[config.mk]
export PLATFORM = asap7
export DESIGN_NAME = async_fifo_burst_writer
export DESIGN_NICKNAME = d
export VERILOG_FILES = /design/src/rtl/async_fifo_burst_writer.sv
export SDC_FILE = /design/constraint.sdc
export NUM_CORES = 1
export LEC_CHECK = 0
export BUFFER_PORTS_ARGS = -buffer_cell BUFx2_ASAP7_75t_R
export CORE_MARGIN = 2.5
export CORE_UTILIZATION = 40
export CORNER = TC
export CTS_BUF_LIST = BUFx4_ASAP7_75t_R BUFx8_ASAP7_75t_R
export DETAILED_ROUTE_END_ITERATION = 10
export PLACE_DENSITY_LB_ADDON = 0.08
export SETUP_SLACK_MARGIN = 10.0
export SLEW_MARGIN = 15
export SYNTH_ARGS = -nofsm -noshare
export SYNTH_HDL_FRONTEND = slang
export SYNTH_SLANG_ARGS = --single-unit
[constraint.sdc]
# times in ps, capacitances in fF
create_clock -name writeClock -period 344 [get_ports writeClock]
set_input_delay 68.8 -clock writeClock [delete_from_list [all_inputs] [get_ports writeClock]]
set_output_delay 68.8 -clock writeClock [all_outputs]
set_load 10 [all_outputs]
[src/rtl/async_fifo_burst_writer.sv]
// Write-side burst producer for a 4-entry async FIFO: a 2-entry skid buffer feeds
// FIFO pushes in bursts that only start once the FIFO can take the whole burst.
module async_fifo_burst_writer #(
    parameter int unsigned FIFO_WIDTH = 32,
    parameter int unsigned BURST_LEN  = 2,
    parameter int unsigned CNT_WIDTH  = 16
) (
    input  logic                  writeClock,
    input  logic                  resetWriteS2,
    input  logic                  enable,
    input  logic                  inValid,
    output logic                  inReady,
    input  logic [FIFO_WIDTH-1:0] inData,
    input  logic                  inLast,
    output logic                  push,
    output logic [FIFO_WIDTH:0]   dataIn,
    input  logic                  fifoFull,
    output logic [2:0]            fullThreshold,
    output logic                  busy,
    output logic [CNT_WIDTH-1:0]  wordCount,
    output logic [CNT_WIDTH-1:0]  pktCount
);

    // fifoFull==0 then means depth <= fullThreshold, so BURST_LEN more words always fit.
    localparam logic [2:0] FullThresh = 3'(4 - BURST_LEN);
    localparam logic [2:0] BurstInit  = 3'(BURST_LEN - 1);
    localparam bit         SingleBeat = (BURST_LEN == 1);

    typedef enum logic [0:0] {StIdle, StBurst} stateT;

    stateT                 stateQ, stateD;
    logic [2:0]            beatsLeftQ, beatsLeftD;
    logic [FIFO_WIDTH:0]   skidMemQ [2];
    logic                  rdPtrQ, wrPtrQ;
    logic [1:0]            skidCntQ;
    logic [CNT_WIDTH-1:0]  wordCountQ, pktCountQ;

    logic                  accept;
    logic                  skidNotEmpty;
    logic [FIFO_WIDTH:0]   head;
    logic                  headLast;

    assign skidNotEmpty  = (skidCntQ != 2'd0);
    assign inReady       = (skidCntQ != 2'd2);
    assign accept        = inValid && inReady;
    assign head          = skidMemQ[rdPtrQ];
    assign headLast      = head[FIFO_WIDTH];
    assign dataIn        = head;
    assign fullThreshold = FullThresh;
    assign busy          = (stateQ == StBurst) || skidNotEmpty;
    assign wordCount     = wordCountQ;
    assign pktCount      = pktCountQ;

    always_comb begin
        stateD     = stateQ;
        beatsLeftD = beatsLeftQ;
        push       = 1'b0;
        unique case (stateQ)
            StIdle: begin
                push = enable && skidNotEmpty && !fifoFull;
                if (push && !headLast && !SingleBeat) begin
                    stateD     = StBurst;
                    beatsLeftD = BurstInit;
                end
            end
            StBurst: begin
                // Room was reserved when the burst started, so fifoFull is ignored here.
                push = skidNotEmpty;
                if (push) begin
                    beatsLeftD = beatsLeftQ - 3'd1;
                    if (headLast || (beatsLeftQ == 3'd1)) begin
                        stateD = StIdle;
                    end
                end
            end
            default: stateD = StIdle;
        endcase
    end

    always_ff @(posedge writeClock or negedge resetWriteS2) begin
        if (!resetWriteS2) begin
            stateQ     <= StIdle;
            beatsLeftQ <= 3'd0;
        end else begin
            stateQ     <= stateD;
            beatsLeftQ <= beatsLeftD;
        end
    end

    always_ff @(posedge writeClock or negedge resetWriteS2) begin
        if (!resetWriteS2) begin
            skidMemQ[0] <= '0;
            skidMemQ[1] <= '0;
            rdPtrQ      <= 1'b0;
            wrPtrQ      <= 1'b0;
            skidCntQ    <= 2'd0;
        end else begin
            if (accept) begin
                skidMemQ[wrPtrQ] <= {inLast, inData};
                wrPtrQ           <= ~wrPtrQ;
            end
            if (push) begin
                rdPtrQ <= ~rdPtrQ;
            end
            skidCntQ <= skidCntQ + {1'b0, accept} - {1'b0, push};
        end
    end

    always_ff @(posedge writeClock or negedge resetWriteS2) begin
        if (!resetWriteS2) begin
            wordCountQ <= '0;
            pktCountQ  <= '0;
        end else begin
            wordCountQ <= wordCountQ + {{(CNT_WIDTH-1){1'b0}}, push};
            pktCountQ  <= pktCountQ + {{(CNT_WIDTH-1){1'b0}}, push && headLast};
        end
    end

endmodule
==> out/results.ini, run 1 <==
[min_path]
min_to = skidMemQ[6]
hold_class = input port to flip-flop
hp-start = inData[6]
holdPathStages = 2

[global_routing]
grt_use_total = 0.0563
grt_overflow = 0
grt_max_degree = 66
grt_pass1_wl_um = 2480
grt_pass1_vias = 4664

[clock_network]
clk_path_buf_depth = 2
clk_pin_slew_ps = 31
htreeDepth = 3
cts.sinks = 106
hold_buffers = 0
cts_buffers = 9
cts_root_buffer = BUFx4
clk_latency_ps = 67
cts_tree = done

[worst_setup_path]
cp_max_fo = 6
startpoint_type = flip-flop
worstPathCellList = INVx2, BUFx3, AO211x2, OR3x2, OR4x2, OR3x1, XNOR2x2
crit-reg2reg-capture = pktCount[9]
critPathBufInv = 2
cpPeakStageDelay_ps = 78
worst_ep_arrival_time_ps = 385
worst-setup-path-type = flip-flop to flip-flop
critPathSlowestCell = DFFASRHQNx1
worst-path-stages = 7
worstPathRequired_ps = 396
reg2reg_setup_slack_ps = 10
crit_path_start = rdPtrQ
ff2ff_path_depth = 7
crit_path_end_kind = flip-flop
reg2reg_from = rdPtrQ
critPathTopFamily = simple AND/OR/NAND/NOR gates

[synthesis]
synth-seq-cells = 106
synthXorXnorAreaFrac = 0.0693
synth_comb_area_leader = simple AND/OR/NAND/NOR gates
synth-compound-area-share = 0.153
synth_area_per_cell_um2 = 0.156
synth-adder-area-share = 0
yosysWarnings = 1
yosys.area_share.simple = 0.185
ys_types = 26
syn-instance-count = 476
netlist_area_um2 = 74.3
ys_seq_area_frac = 0.541

[power]
p_total_w = 0.00230
peakVddDrop_v = 0.00518
p_per_area_nw_per_um2 = 25000
power.leakage_nw = 60.2

[timing]
setup_viol = 0
rsz0062_at_grt = yes
period_share = 0.970
fin_skew_ps = 5.60
period_minus_slack_ps = 334
tns_ps = 0
hold_viol_final = 0
fin_hold_ws_ps = 18.9
timing.fmax_ghz = 3.00
worst_pin_slew_ps = 164
final_max_slew_viol_count = 0
finalWorstSetupSlack_ps = 10.2
timing.slew.headroom = 0.489

[run]
maxCapViolations = 0

[final_layout]
syn_to_final_growth_pct = 23.8
layout-drive-gt1-share = 0.321
fin_cells = 792
antenna_cells = 0
fill_cells = 957
nets = 729

[routing]
drc_errors = 0
firstDrtPassIters = 4
antenna_left = 0
routed_via_density = 6.08
drt_iter0_markers = 94
wl_per_cell_um = 2.03
routed_wl_um = 1610
vias = 4812

[placed_design]
pre_cts_slack_ps = 20.1
place_inst = 774
place.gp.congestion = 0.536
port_buffers = 105
dp_hpwl_um = 1170

[floorplan]
core_um2 = 179
rows = 49
io_pins = 109
die_w_um = 18.6
die_h_um = 18.6
die_area_um2 = 347
start_util = 0.414

[run_status]
status = completed

-- flip-flops by register name, indices dropped and copies added, names as in the netlist --
| signal | cells |
|---|---|
| wordCount | 16 |
| beatsLeftQ | 3 |
| pktCount | 16 |
| wrPtrQ | 1 |
| stateQ | 1 |
| skidMemQ | 66 |
| rdPtrQ | 1 |
| skidCntQ | 2 |
-- kinds of logic (layout without fill, tap and decap cells) --
family                 after synthesis  count (layout)
AO/OA/AOI/OAI                      114             114
XOR/XNOR                            32              32
buffers and inverters               67             178
flip-flops                         106             106
other                                2             109
AND/OR/NAND/NOR                    155             155
-- layer usage --
metal	up-vias	wire length, um	global-route usage
M1	1839	-	-
M2	2651	609	0.116
M3	233	733	0.107
M4	85	180	0.0312
M5	4	87	0.0224
M6	0	0	0
M7	-	0	0
-- synth_stat cells, drive strengths merged --
cell type	count	area, um2
AND2	39	3.41
AND3	3	0.262
AO21	67	5.86
AO211	1	0.233
AO32	1	0.117
AOI21	33	3.85
BUF	25	1.90
DFFASRHQN	106	40.2
INV	42	1.85
NAND2	11	0.962
NOR2	70	6.12
OA21	8	0.816
OAI21	4	0.467
OR2	4	0.350
OR3	18	1.59
OR4	9	0.933
OR5	1	0.117
TIEHI	1	0.0437
TIELO	1	0.0437
XNOR2	31	4.99
XOR2	1	0.160
-- report_power, final --
| group | leakage [nW] | switching (W) | internal (W) |
|---|---|---|---|
| combinational | 40.1 | 0.000878 | 0.000540 |
| sequential | 18.6 | 0.000128 | 0.000577 |
| clock | 1.52 | 0.000113 | 0.0000603 |
| total | 60.2 | 0.00112 | 0.00118 |
-- repair_timing --
action	4_1_cts	5_1_grt
pin swaps	1	1
resized for setup	49	14
hold endpoints to repair	0	0
gates cloned	0	1
endpoints found under the setup margin	34	33
setup buffers	1	2
-- cell type report --
cell class / count / area (um2) / area share
Tie cell: 109 / 4.77 / 0.0519
Inverter: 42 / 1.87 / 0.0203
Tap cell: 98 / 2.86 / 0.0311
Timing Repair Buffer: 122 / 10.7 / 0.116
Multi-Input combinational cell: 301 / 30.2 / 0.329
Clock inverter: 4 / 0.233 / 0.00254
Sequential cell: 106 / 40.2 / 0.437
Clock buffer: 10 / 1.09 / 0.0119
-- worst register-to-register path, stage delays in order (launching register included) --
cell	delay, ps
DFFASRHQNx1	78
INVx2	24
BUFx3	25
AO211x2	23
OR3x2	45
OR4x2	61
OR3x1	35
XNOR2x2	29
-- metrics by stage --
step,cell area (um2),util
CTS,91.2,0.508
finish,91.9,0.513
floorplan,78.9,-
global route,91.9,0.513
global placement,88.9,0.496
detailed placement,88.9,0.496
-- cells in the final DEF, fill, tap and decap left out, types with 3 or more instances in the layout --
cell	instances
NAND2x1	11
AO21x1	67
OR4x1	8
BUFx2	70
BUFx4f	4
DFFASRHQNx1	106
OR3x1	17
BUFx4	9
OR2x2	4
NOR2x1	70
AOI21x1	33
INVx2	6
BUFx6f	10
OA21x2	8
AND3x1	3
TIEHIx1	107
AND2x2	39
INVx1	40
XNOR2x2	30
OAI21x1	4
BUFx3	36
-- how the worst max path moves through the flow --
| stage | end | slack [ps] |
|---|---|---|
| 3_5_place_dp | pktCount[10] | 20 |
| 3_3_place_gp | dataIn[32] | 24 |
| 6_report | pktCount[9] | 10 |
| 4_1_cts | dataIn[32] | 8 |
| 2_1_floorplan | pktCount[3] | 19 |
| 5_1_grt | dataIn[11] | 2 |
Power figures use the tool's default switching activity.
==> inputs of run 2 (changes only) <==
ABC_AREA = 1   (was default)
==> run 2 against run 1 <==
Net effect:
- global-route usage decreased by 0.16 points
- first-iteration DRC count rose by 37%
- count of clock-buffer cells in the layout increased by 2
- synthesized cell count rose by 15%
- total power is 4.5% lower
- clock power grew 6%
- sequential share of layout area decreased by 1.7 points
- combinational power down 7%
- final cell count grew 8.7%
- largest cell class unchanged
- largest power group unchanged
==> out/results.ini, run 2 <==
[synthesis]
syn-instance-count = 547
synth_area_per_cell_um2 = 0.145
synth-seq-cells = 106
yosysWarnings = 1
synth.most_common_cell = NOR2x1
ys.flop_type = DFFASRHQNx1
netlist_area_um2 = 79.3
synth_commonest_cells = NOR2x1 (130), DFFASRHQNx1 (106), AO21x1 (102), INVx1 (80), BUFx2 (21)
yosysTopAreaCellShare = 0.507
synth_area_leaders = DFFASRHQNx1 (51%), NOR2x1 (14%), AO21x1 (11%), INVx1 (4.4%), XOR2x2 (3.8%)
ys_seq_area_frac = 0.507
ys_types = 29
yosys.area.top_type = DFFASRHQNx1
ys_async_sr_fraction = 1.00

[floorplan]
rows = 51
die_h_um = 19.1
start_util = 0.410
die_area_um2 = 364
die_w_um = 19.1
io_pins = 109
core_um2 = 193

[final_layout]
nets = 793
regMostFlops = skidMemQ
syn_to_final_growth_pct = 20.5
layout_common_cells = NOR2x1 (130), TIEHIx1 (107), DFFASRHQNx1 (106)
antenna_cells = 0
layout-drive-gt1-share = 0.235
final_common_cell = NOR2x1
largest_reg_flops = 66

[timing]
period_minus_slack_ps = 338
hold_viol_final = 0
setup_viol = 0
tns_ps = 0
timing.fmax_ghz = 2.96
fin_hold_ws_ps = 7.81
rsz0062_at_grt = yes
worst_pin_slew_ps = 174
fin_skew_ps = 4.22
timing.slew.headroom = 0.455
period_share = 0.984
final_max_slew_viol_count = 0

[clock_network]
hold_buffers = 0
clk_pin_slew_ps = 30
clk_path_buf_depth = 2
htreeDepth = 3
cts_root_buffer = BUFx4
cts_buffers = 9
clk_latency_ps = 65
cts_tree = done
cts.sinks = 106

[worst_setup_path]
worstPathRequired_ps = 275
worst_ep_arrival_time_ps = 270
crit_path_end_kind = primary output
worstPathCellList = BUFx5, NOR2x1, AO21x1, BUFx2
startpoint_type = flip-flop
worst-setup-path-type = flip-flop to primary output
cp_max_fo = 25
critPathSlowestCell = DFFASRHQNx1
cpPeakStageDelay_ps = 70

[routing]
wl_per_cell_um = 1.89
antenna_left = 0
routed_wl_um = 1620
drt_iter0_markers = 129
firstDrtPassIters = 3
drc_errors = 0
routed_via_density = 5.93
vias = 5110

[power]
power.leakage_nw = 59.2
p_per_area_nw_per_um2 = 23000
peakVddDrop_v = 0.00690

[global_routing]
grt_overflow = 0
grt_pass1_vias = 4906
grt_use_total = 0.0547
grt_pass1_wl_um = 2570
grt_max_degree = 67

[min_path]
hold_class = input port to asynchronous set/reset pin

[placed_design]
place.gp.congestion = 0.530
port_buffers = 105
dp_hpwl_um = 1200

[run_status]
status = completed

[run]
maxCapViolations = 0

[run 2: path summary, 6_finish.rpt]
| path | start | end | slack (ps) | cells after the start |
|---|---|---|---|---|
| max | rdPtrQ | dataIn[5] | 6 | 4 |
| min | resetWriteS2 | wordCount[14] | 8 | 1 |
| max reg2reg | skidCntQ[0] | skidMemQ[21] | 47 | 7 |
| min reg2reg | beatsLeftQ[2] | beatsLeftQ[2] | 59 | 1 |
| max in group asynchronous | resetWriteS2 | rdPtrQ | 213 | 2 |
| min in group writeClock | inData[24] | skidMemQ[57] | 19 | 2 |
[run 2: final cells by class]
class	instances	area [um2]
Fill cell	1072	97.8
Sequential cell	106	40.2
Multi-Input combinational cell	330	33.1
Timing Repair Buffer	117	9.46
Tie cell	109	4.77
Inverter	82	3.62
Tap cell	102	2.97
Clock buffer	12	1.30
Clock inverter	3	0.190
[run 2: where the power goes]
| part | switching [W] | internal (W) |
|---|---|---|
| clock network | 0.000113 | 0.0000701 |
| logic | 0.000852 | 0.000470 |
| registers | 0.000135 | 0.000555 |
| total | 0.00110 | 0.00110 |
[run 2: what timing repair did]
item                                    4_1_cts  5_1_grt
setup buffers                                 2        0
resized for setup                            10       17
endpoints found under the hold margin         0        0
cloned                                        1        0
endpoints found under the setup margin       20       33
[run 2: kinds of logic after synthesis]
kind of cell	share of synthesized area
xor+xnor	0.0384
other cells	0.00110
flops	0.507
simple gates	0.229
compound gates	0.149
buf+inv	0.0755
[run 2: worst max-delay path, delay by kind of cell, from the launching register on]
family	cells	cell delay, ps
simple gates	1	20
compound gates	1	25
flops	1	70
buf+inv	2	82
[run 2: stage by stage]
step	instances	worst slack, ps	cell area (um2)	power, W	utilization
global route	861	-4.50	95.6	0.00228	0.494
global placement	843	49.4	93.4	0.00198	0.483
finish	861	5.64	95.6	0.00219	0.494
floorplan	654	49.2	84.0	0.00179	-
CTS	861	1.44	95.3	0.00220	0.493
detailed placement	843	47.4	93.4	0.00199	0.483
[run 2: routing by layer]
metal / wire length, um / part of all wire / vias up / global-route usage
M3: 750 / 0.46 / 218 / 0.103
M6: 0 / 0 / 0 / 0
M5: 85 / 0.052 / 2 / 0.0218
M1: - / - / 1990 / -
M2: 650 / 0.40 / 2829 / 0.119
M4: 137 / 0.084 / 71 / 0.0237
M7: 0 / 0 / - / 0
